`src/rtl/ic7402_nor_pkg.sv`:
```
// Shared constants for the ic7402_nor quad-NOR block.
//   GATES_DEF : default number of independent 2-input NOR gates
//   CNT_W_DEF : default width of each per-gate transition counter
//   sel_w()   : width of the counter select port, max(1, clog2(gates))
package ic7402_nor_pkg;

  localparam int GATES_DEF = 4;
  localparam int CNT_W_DEF = 16;

  function automatic int sel_w(input int gates);
    return (gates > 1) ? $clog2(gates) : 1;
  endfunction

endpackage

```
`src/rtl/ic7402_nor_tcnt.sv`:
```
// Per-gate saturating transition counter.
//   clk : clock, rising edge
//   rst : synchronous active-high reset, clears the count
//   clr : synchronous clear; it has priority over inc
//   inc : count one transition this edge
//   cnt : current count, holds at all ones instead of wrapping
module ic7402_nor_tcnt
  import ic7402_nor_pkg::*;
#(
  parameter int CNT_W = CNT_W_DEF
) (
  input  logic             clk,
  input  logic             rst,
  input  logic             clr,
  input  logic             inc,
  output logic [CNT_W-1:0] cnt
);

  always_ff @(posedge clk) begin
    if (rst || clr)
      cnt <= '0;
    else if (inc && (cnt != {CNT_W{1'b1}}))
      cnt <= cnt + CNT_W'(1);
  end

endmodule

```
`src/rtl/ic7402_nor.sv`:
```
// Parameterized 7402-style NOR gate array with registered outputs and
// optional per-gate output-transition statistics.
//   clk, rst : clock and synchronous active-high reset
//   a, b     : NOR inputs, one bit per gate
//   y        : combinational NOR result (independent of clk/rst)
//   y_q      : y registered on each rising edge, resets to all ones
//   cnt_sel  : gate whose transition counter drives cnt_out
//   cnt_clr  : synchronous clear of all counters
//   cnt_out  : selected count, 0 for an out-of-range select
// Define IC7402_NOR_STATS_EN to build the counters; without it cnt_sel and
// cnt_clr are ignored and cnt_out is tied to 0.
module ic7402_nor
  import ic7402_nor_pkg::*;
#(
  parameter int GATES = GATES_DEF,
  parameter int CNT_W = CNT_W_DEF
) (
  input  logic                      clk,
  input  logic                      rst,
  input  logic [GATES-1:0]          a,
  input  logic [GATES-1:0]          b,
  output logic [GATES-1:0]          y,
  output logic [GATES-1:0]          y_q,
  input  logic [sel_w(GATES)-1:0]   cnt_sel,
  input  logic                      cnt_clr,
  output logic [CNT_W-1:0]          cnt_out
);

  // A 1 on either input forces 0 even if the other input is X/Z.
  assign y = ~(a | b);

  always_ff @(posedge clk) begin
    if (rst)
      y_q <= '1;
    else
      y_q <= y;
  end

`ifdef IC7402_NOR_STATS_EN
  // The first edge after reset compares a fresh sample against the reset
  // value of y_q rather than a real previous output, so it is not counted.
  logic skip;

  always_ff @(posedge clk) begin
    if (rst)
      skip <= 1'b1;
    else
      skip <= 1'b0;
  end

  logic [GATES-1:0][CNT_W-1:0] cnt;

  for (genvar g = 0; g < GATES; g++) begin : g_cnt
    ic7402_nor_tcnt #(.CNT_W(CNT_W)) u_tcnt (
      .clk (clk),
      .rst (rst),
      .clr (cnt_clr),
      .inc ((y[g] ^ y_q[g]) & ~skip),
      .cnt (cnt[g])
    );
  end

  always_comb begin
    cnt_out = '0;
    for (int i = 0; i < GATES; i++)
      if (int'(cnt_sel) == i)
        cnt_out = cnt[i];
  end
`else
  logic unused_stats;
  assign unused_stats = ^{cnt_sel, cnt_clr};
  assign cnt_out = '0;
`endif

endmodule

```
`config.mk`:
```
export PLATFORM = asap7
export DESIGN_NAME = ic7402_nor
export DESIGN_NICKNAME = d
export VERILOG_FILES = /design/src/rtl/ic7402_nor_pkg.sv /design/src/rtl/ic7402_nor_tcnt.sv /design/src/rtl/ic7402_nor.sv
export SDC_FILE = /design/constraint.sdc
export NUM_CORES = 1
export LEC_CHECK = 0
export ABC_AREA = 1
export BUFFER_PORTS_ARGS = -buffer_cell BUFx3_ASAP7_75t_R
export CORE_AREA = 1.2 1.2 5.3 5.5
export CORNER = BC
export DETAILED_ROUTE_END_ITERATION = 8
export DIE_AREA = 0 0 6.5 6.7
export GPL_TIMING_DRIVEN = 0
export SYNTH_ARGS = -nofsm -noshare
export SYNTH_HDL_FRONTEND = slang
export SYNTH_SLANG_ARGS = --single-unit
```
`constraint.sdc`:
```
# times in ps, capacitances in fF
create_clock -name clk -period 80 [get_ports clk]
set_clock_uncertainty 20 [all_clocks]
set_input_delay 8 -clock clk [delete_from_list [all_inputs] [get_ports clk]]
set_output_delay 8 -clock clk [all_outputs]
set_load 5 [all_outputs]
```
==> results.md, run 1 <==
- Final #Nets: between 100 and 150
- Post-synthesis compound-gate area fraction: 0.135
- Via Count: about 370
- Synth area leaders: BUFx2 (34%), DFFHQNx1 (34%), OAI21x1 (14%)
- Layout cell share with drive strength beyond 1: 0.628
- Die Width: roughly 6.5 um
- Worst slew margin: 0.956
- RD Place Congestion: ~0.45
- Top_reg_cell synth: DFFHQNx1
- Routed Antenna Nets: 0
- Largest net degree at the start of global routing: 5
- Crit path time final: between 100 and 150 ps
- Maximum VDD drop: 4960 uV
- Pwr per Cell Area: about 36,000 nW/um2
- Layer with the highest usage: M5
- CP Max Fanout: 1
- TritonRoute pass-1 iters: 1
- Clock root buffer master: BUFx2
- Max_cap viols: 0
- Final WL: between 80 and 90 um
- M4 Resource Use GR: 0.0184
- Drt drc: 0
- CTS Sinks: 4
- TritonCTS clock tree: done
- Htree depth: 1
- Row cnt: 15
- Hold Startpoint: b[1]
- Final Hold Viols: 0
- Hold Crit Class: in -> reg
- Synthesis Warnings: 1
- Die Span Y: approximately 6.7 um
- Core outline area: roughly 16 um2
- Antenna Cells: 0
- DP HPWL: ~80 um
- Max reg flops: 4
- Cell taking the most area after synthesis: BUFx2
- Simple-gate portion of the synthesized area: 0.101
- Slowest CP cell: DFFHQNx1
- Adder-cell share of the synthesized area: 0
- Xor-xnor portion of the synthesized cell area: 0
- Crit. End Element: output pin
- Worst setup margin: -30.5 ps
- CTS Buf Count: 3
- PortBufs: 17
- Total global-route track usage: 0.0304
- Grt M3 use: 0.0480
- Clock-pin slew on the worst setup and hold paths: around 6.8 ps
- Pre-CTS setup slack: -3.81 ps
- Iter 0 DRT Violations: 0
- Setup Crit Path Kind: reg -> out
- Initial core utilization: 0.211
- Post-CTS resize count: 0
- Leak Pwr: between 4 and 5 nW
- Final period util: 1.38
- Register name with the most flops: y_q
- Cell Area, Synth: around 3.5 um2
- First-pass GRT wire length: about 150 um
- Fin. max-slew vios: 0
- Top flop regs: y_q: 4 flops
- RSZ-0062 raised after global routing: yes
- Critical path arrival: 83 ps
- Max frequency: 9050 MHz
- Die area: around 44 um2
- Setup-failing EPs final: 4
- Failing checks: setup timing
- Critical Path, Cell by Cell: INVx1 > BUFx3
- Share of the synthesized area in the top cell type: 0.338
- Top-count cell post-synth: BUFx2
- Syn-to-layout area delta: 130%
- Req. time, crit path: 52 ps
- Largest family of logic cells by synthesized area: buffers and inverters
- Ys async rst share: 0
- Cell variety after synth: 7
- CP max stage delay: between 30 and 40 ps
- Wire length per cell: between 0.7 and 0.8 um
- M2 Track Usage GR: 0.0392
- Mean Syn Cell Area: 0.102 um2
- Post-CTS Setup Repair Bufs: 0
- Worst setup SP type: register
- Total Power: ~0.00028 W
- Post-Syn Instances: 34
- CP startpoint: y_q[0]
- FF+latch count, synth: 4
- I/O pins: 37
- CTS max path bufs: 2
- Seq/Total Area, Yosys: 0.338
- GRT Residual Overflow: 0
- Status: finished, violations left
- Worst-Margin Slew: 14.2 ps
- Synth cell count leaders: BUFx2 (16), DFFHQNx1 (4), INVx1 (4), NOR2x1 (4), OAI21x1 (4)
- Via/cell ratio: between 3 and 4
- Vias in the first global route: roughly 420
## cells in the final DEF (no fill, tap or decap)
cell type / synthesis / final
INVx4: 1 / 1
DFFHQNx1: 4 / 4
BUFx2: 16 / 36
INVx1: 4 / 4
NOR2x1: 4 / 4
OAI21x1: 4 / 4
TIELOx1: 1 / 16
BUFx3: 0 / 17
## where the power goes
group / switching, W / internal [W]
logic: 0.0000700 / 0.0000565
registers: 0.00000134 / 0.0000793
clock network: 0.0000285 / 0.0000493
total: 0.0000998 / 0.000185
## layer usage
metal	vias to the layer above	routed length [um]
M4	21	14
M2	141	23
M1	172	-
M7	-	0
M3	37	30
M6	0	0
M5	0	20
## kinds of logic after synthesis
logic type      Yosys count
other cells               1
compound gates            4
buf+inv                  21
simple gates              4
flops                     4
## through the flow
step	hold WS [ps]	area [um2]	std cells	setup TNS [ps]	utilization
5_1_grt	4.54	7.93	116	-138	0.484
6_report	4.97	7.93	116	-121	0.484
3_5_place_dp	-4.03	6.47	96	-14.1	0.395
4_1_cts	4.49	7.93	116	-123	0.484
3_3_place_gp	-4.01	6.47	96	-14.0	0.395
2_1_floorplan	-16.1	4.11	49	0	-
## repair_timing
action	in CTS	in global routing
hold buffers	17	0
setup endpoints to repair	4	4
endpoints found under the hold margin	4	0
## layout make-up
| class | count | area (um2) |
|---|---|---|
| inverter | 5 | 0.262 |
| sequential | 4 | 1.17 |
| tap | 30 | 0.875 |
| tie | 16 | 0.700 |
| multi-input combinational | 8 | 0.816 |
| fill | 119 | 8.47 |
| buffer | 16 | 1.17 |
| clock buffer | 3 | 0.219 |
| timing repair buffer | 34 | 2.73 |
## critical path, delay by kind of cell (launching register included)
kind	cells	cell delay, ps
buffers and inverters	2	23
DFF	1	34
## final timing paths
path	cells past startpoint	to	slack, ps
max	2	y_q[0]	-31
min	5	y_q[1]	5
No activity file was read; power rests on OpenSTA's default activity.
==> run 2, diff against run 1 <==
--- a/config.mk
+++ b/config.mk
@@ -7,11 +7,14 @@
 export LEC_CHECK = 0
 export ABC_AREA = 1
 export BUFFER_PORTS_ARGS = -buffer_cell BUFx3_ASAP7_75t_R
-export CORE_AREA = 1.2 1.2 5.3 5.5
+export CELL_PAD_IN_SITES_DETAIL_PLACEMENT = 2
+export CELL_PAD_IN_SITES_GLOBAL_PLACEMENT = 2
+export CORE_MARGIN = 1.2
+export CORE_UTILIZATION = 13
 export CORNER = BC
 export DETAILED_ROUTE_END_ITERATION = 8
-export DIE_AREA = 0 0 6.5 6.7
 export GPL_TIMING_DRIVEN = 0
+export PLACE_DENSITY_LB_ADDON = 0.1
 export SYNTH_ARGS = -nofsm -noshare
 export SYNTH_HDL_FRONTEND = slang
 export SYNTH_SLANG_ARGS = --single-unit
==> results.md, run 2 (synthesis gave the netlist of run 1 again) <==
- Status: finished, violations left (unchanged)
- Failing checks: setup timing (unchanged)
- Post-CTS Setup Repair Bufs: 0 (unchanged)
- Wire length per cell: 0.885 um (was 0.759 um)
- RSZ-0062 raised after global routing: yes (unchanged)
- CP Max Fanout: 1 (unchanged)
- Worst setup margin: -30.7 ps (was -30.5 ps)
- Vias in the first global route: 443 (was 415)
- Req. time, crit path: 52 ps (about the same)
- Pwr per Cell Area: 35,400 nW/um2 (was 35,900 nW/um2)
- Critical path arrival: 83 ps (about the same)
- Final design utilization: 0.329 (was 0.484)
- Crit path time final: 111 ps (about the same)
- CTS max path bufs: 2 (unchanged)
- Worst-Margin Slew: 14.2 ps (about the same)
- CTS Sinks: 4 (unchanged)
- Worst setup SP type: register (unchanged)
- Max frequency: 9030 MHz (was 9050 MHz)
- Final period util: 1.38 (about the same)
- Syn-to-layout area delta: 135% (was 130%)
- Crit. End Element: output pin (unchanged)
- Core outline area: 24.7 um2 (was 16.4 um2)
- Clock-pin slew on the worst setup and hold paths: 7 ps (about the same)
- Via Count: 395 (was 371)
- Most frequent cells in the layout: BUFx2 (36), BUFx3 (17), TIELOx1 (16) (unchanged)
- Final WL: 108 um (was 88 um)
- Largest net degree at the start of global routing: 5 (unchanged)
- Hold Crit Class: in -> reg (unchanged)
- RD Place Congestion: 0.469 (was 0.452)
- Via/cell ratio: 3.24 (was 3.20)
- Register name with the most flops: y_q (unchanged)
- Layout cell share with drive strength beyond 1: 0.628 (unchanged)
- Maximum VDD drop: 9020 uV (was 4960 uV)
- GRT Residual Overflow: 0 (unchanged)
- Leak Pwr: 4.34 nW (unchanged)
- DP HPWL: 93.2 um (was 81 um)
- Hold depth: 5 (unchanged)
- Min Hold Slack: 5.04 ps (was 4.97 ps)
- CTS Buf Count: 3 (unchanged)
- Fin. max-slew vios: 0 (unchanged)
- Setup TNS: -123 ps (was -121 ps)
- Htree depth: 1 (unchanged)
- Die Width: 7.56 um (was 6.50 um)
- Drt drc: 0 (unchanged)
- Antenna Cells: 0 (unchanged)
- Top flop regs: y_q: 4 flops (unchanged)
- Final Hold Viols: 0 (unchanged)
- Hold path endpoint: y_q[0] (was y_q[1])
- TritonCTS clock tree: done (unchanged)
- Initial core utilization: 0.140 (was 0.211)
- Clock root buffer master: BUFx2 (unchanged)
- Max reg flops: 4 (unchanged)
- Post-CTS resize count: 0 (unchanged)
- Worst slew margin: 0.956 (about the same)
- Setup-failing EPs final: 4 (unchanged)
- Post-route cell area: 8.11 um2 (was 7.93 um2)
- Final #Nets: 101 (unchanged)
- Hold Startpoint: b[0] (was b[1])
- Routed Antenna Nets: 0 (unchanged)
- TritonRoute pass-1 iters: 2 (was 1)
- Total global-route track usage: 0.0270 (was 0.0304)
- Area post-placement: 6.65 um2 (was 6.47 um2)
- Die area: 57.1 um2 (was 43.6 um2)
- Die Span Y: 7.56 um (was 6.70 um)
- First-pass GRT wire length: 185 um (was 153 um)
- I/O pins: 37 (unchanged)
- Most common cell after layout, fill and taps aside: BUFx2 (unchanged)
- Iter 0 DRT Violations: 1 (was 0)
- PortBufs: 17 (unchanged)
- Setup Crit Path Kind: reg -> out (unchanged)
- Max_cap viols: 0 (unchanged)
- Row cnt: 18 (was 15)
[run 2: cell counts in the layout (fill, tap and decap cells not counted)]
Identical to the previous run, type by type.
[run 2: critical path: stages, from the launching register on]
cell      delay, ps
DFFHQNx1         34
INVx1             6
BUFx3            16
[run 2: how the worst max path moves through the flow]
stage | startpoint | slack (ps) | to | depth (start not counted)
6_report | y_q[0] | -31 | y_q[0] | 2
5_1_grt | y_q[0] | -35 | y_q[0] | 2
4_1_cts | y_q[0] | -32 | y_q[0] | 2
3_5_place_dp | y_q[0] | -4 | y_q[0] | 2
3_3_place_gp | y_q[2] | -4 | y_q[2] | 2
2_1_floorplan | y_q[0] | 2 | y_q[0] | 1
[run 2: power breakdown]
group	switching (W)	internal (W)
clock	0.0000301	0.0000493
sequential	0.00000134	0.0000793
combinational	0.0000705	0.0000565
total	0.000102	0.000185
[run 2: cell type report]
type | count | area, um2
fill | 179 | 16.6
sequential | 4 | 1.17
multi-input combinational | 8 | 0.816
tap | 36 | 1.05
clock buffer | 3 | 0.219
buffer | 16 | 1.17
timing repair buffer | 34 | 2.73
inverter | 5 | 0.262
tie | 16 | 0.700
[run 2: timing repair]
action | in CTS | in global routing
hold buffers | 17 | 0
endpoints found under the setup margin | 4 | 4
endpoints found under the hold margin | 4 | 0
[run 2: metrics by stage]
step	std cells	worst slack, ps	total power, W
finish	122	-30.7	0.000287
global route	122	-34.9	0.000300
CTS	122	-31.9	0.000288
detailed placement	102	-3.99	0.000189
global placement	102	-3.86	0.000188
floorplan	49	2.37	0.000154
[run 2: per-layer routing]
| metal | wire (um) | GRT usage | up-vias |
|---|---|---|---|
| M5 | 13 | 0.0155 | 0 |
| M7 | 0 | 0 | - |
| M3 | 37 | 0.0402 | 38 |
| M2 | 30 | 0.0409 | 170 |
| M4 | 27 | 0.0409 | 15 |
| M1 | - | - | 172 |
| M6 | 0 | 0 | 0 |
==> run 3, diff against run 2 <==
--- a/config.mk
+++ b/config.mk
@@ -15,6 +15,7 @@
 export DETAILED_ROUTE_END_ITERATION = 8
 export GPL_TIMING_DRIVEN = 0
 export PLACE_DENSITY_LB_ADDON = 0.1
+export REMOVE_ABC_BUFFERS = 1
 export SYNTH_ARGS = -nofsm -noshare
 export SYNTH_HDL_FRONTEND = slang
 export SYNTH_SLANG_ARGS = --single-unit
==> results.md, run 3 (synthesis gave the netlist of run 1 again) <==
- RSZ-0062 raised after global routing: yes (unchanged)
- Total Power: 0.000269 W (was 0.000287 W)
- Iter 0 DRT Violations: 0 (was 1)
- Fin. max-slew vios: 0 (unchanged)
- Clock-pin slew on the worst setup and hold paths: 7 ps (about the same)
- TritonRoute pass-1 iters: 1 (was 2)
- Core outline area: 24.7 um2 (unchanged)
- Max frequency: 8970 MHz (was 9030 MHz)
- Failing checks: setup timing (unchanged)
- Vias in the first global route: 393 (was 443)
- Die Span Y: 7.56 um (unchanged)
- Status: finished, violations left (unchanged)
- CTS max path bufs: 2 (unchanged)
- Most common cell after layout, fill and taps aside: BUFx2 (unchanged)
- Via Count: 355 (was 395)
- CP max stage delay: 35 ps (was 34 ps)
- Setup Crit Path Kind: reg -> out (unchanged)
- Worst-Margin Slew: 14.4 ps (was 14.2 ps)
- Wire length per cell: 1.00 um (was 0.885 um)
- TritonCTS clock tree: done (unchanged)
- Crit path time final: 111 ps (about the same)
- Row cnt: 18 (unchanged)
- Maximum VDD drop: 8410 uV (was 9020 uV)
- Via/cell ratio: 3.35 (was 3.24)
- Initial core utilization: 0.140 (unchanged)
- Slowest CP cell: DFFHQNx1 (unchanged)
- Drt drc: 0 (unchanged)
- Max reg flops: 4 (unchanged)
- Max_cap viols: 0 (unchanged)
- Die area: 57.1 um2 (unchanged)
- I/O pins: 37 (unchanged)
- Setup-failing EPs final: 4 (unchanged)
- PortBufs: 17 (unchanged)
- Pwr per Cell Area: 38,800 nW/um2 (was 35,400 nW/um2)
- Hold Crit Class: in -> reg (unchanged)
- First-pass GRT wire length: 155 um (was 185 um)
- Final Hold Viols: 0 (unchanged)
- Most frequent cells in the layout: BUFx2 (20), BUFx3 (17), TIELOx1 (16) (was BUFx2 (36), BUFx3 (17), TIELOx1 (16))
- Min Hold Slack: 4.61 ps (was 5.04 ps)
- Largest net degree at the start of global routing: 5 (unchanged)
- Worst slew margin: 0.955 (was 0.956)
- Crit. End Element: output pin (unchanged)
- CP delay by family, top: flip-flops (unchanged)
- WP buf/inv: 2 (unchanged)
- DP HPWL: 90 um (was 93.2 um)
- GRT Residual Overflow: 0 (unchanged)
- CP Max Fanout: 1 (unchanged)
- Req. time, crit path: 52 ps (about the same)
- Htree depth: 1 (unchanged)
- Die Width: 7.56 um (unchanged)
- Total global-route track usage: 0.0234 (was 0.0270)
- Critical path arrival: 83 ps (about the same)
- Final #Nets: 85 (was 101)
- Fillcell total: 156 (was 179)
- Top flop regs: y_q: 4 flops (unchanged)
- Clock root buffer master: BUFx2 (unchanged)
- Worst setup margin: -31.4 ps (was -30.7 ps)
- Register name with the most flops: y_q (unchanged)
- Antenna Cells: 0 (unchanged)
- Critical Path, Cell by Cell: INVx1 > BUFx3 (unchanged)
- CTS Buf Count: 3 (unchanged)
- Worst setup SP type: register (unchanged)
- Routed Antenna Nets: 0 (unchanged)
- CTS Sinks: 4 (unchanged)
- Syn-to-layout area delta: 101% (was 135%)
- Post-CTS Setup Repair Bufs: 0 (unchanged)
- Final WL: 106 um (was 108 um)
- RD Place Congestion: 0.495 (was 0.469)
- Leak Pwr: 3.23 nW (was 4.34 nW)
- Final period util: 1.39 (was 1.38)
- Layout cell share with drive strength beyond 1: 0.543 (was 0.628)
run 3: what timing repair did:
action                                  4_1_cts  5_1_grt
hold buffers                                 17        0
pin swaps                                     0        0
gates cloned                                  0        0
hold endpoints to repair                      4        0
gates resized for setup                       0        0
endpoints found under the setup margin        4        4
run 3: per-layer routing:
layer / vias to the layer above / wire length [um] / share of wire / global-route usage
M6: 0 / 0 / 0 / 0
M3: 39 / 39 / 0.37 / 0.0386
M1: 140 / - / - / -
M5: 0 / 17 / 0.16 / 0.0346
M7: - / 0 / 0 / 0
M2: 155 / 29 / 0.27 / 0.0258
M4: 21 / 19 / 0.18 / 0.0208
run 3: worst min-delay path, delay by kind of cell:
family	cells	cell delay (ps)
buf+inv	4	47
compound gates	1	5
run 3: worst paths after layout:
path    from  slack (ps)  cells after the start      to
max   y_q[3]         -31                      2  y_q[3]
min     a[3]           5                      5  y_q[3]
run 3: power breakdown:
group,total (W),switching (W),internal (W),leakage [nW]
clock network,0.0000787,0.0000294,0.0000493,0.130
logic,0.000110,0.0000675,0.0000423,2.52
registers,0.0000807,0.00000138,0.0000793,0.580
run 3: metrics by stage:
stage / area [um2] / cells / utilization / TNS, ps / setup slack [ps]
6_report: 6.94 / 106 / 0.281 / -123 / -31.4
5_1_grt: 6.94 / 106 / 0.281 / -135 / -34.5
4_1_cts: 6.94 / 106 / 0.281 / -128 / -32.9
3_5_place_dp: 5.48 / 86 / 0.222 / -15.7 / -4.32
3_3_place_gp: 5.48 / 86 / 0.222 / -16.7 / -4.78
2_1_floorplan: 2.95 / 33 / - / 0 / 2.37
run 3: layout make-up:
class                           instances  area, um2  share of cell area
Tie cell                               16      0.700               0.101
Timing Repair Buffer                   34       2.73               0.393
Inverter                                5      0.262              0.0378
Tap cell                               36       1.05               0.151
Multi-Input combinational cell          8      0.816               0.118
Sequential cell                         4       1.17               0.168
Clock buffer                            3      0.219              0.0315
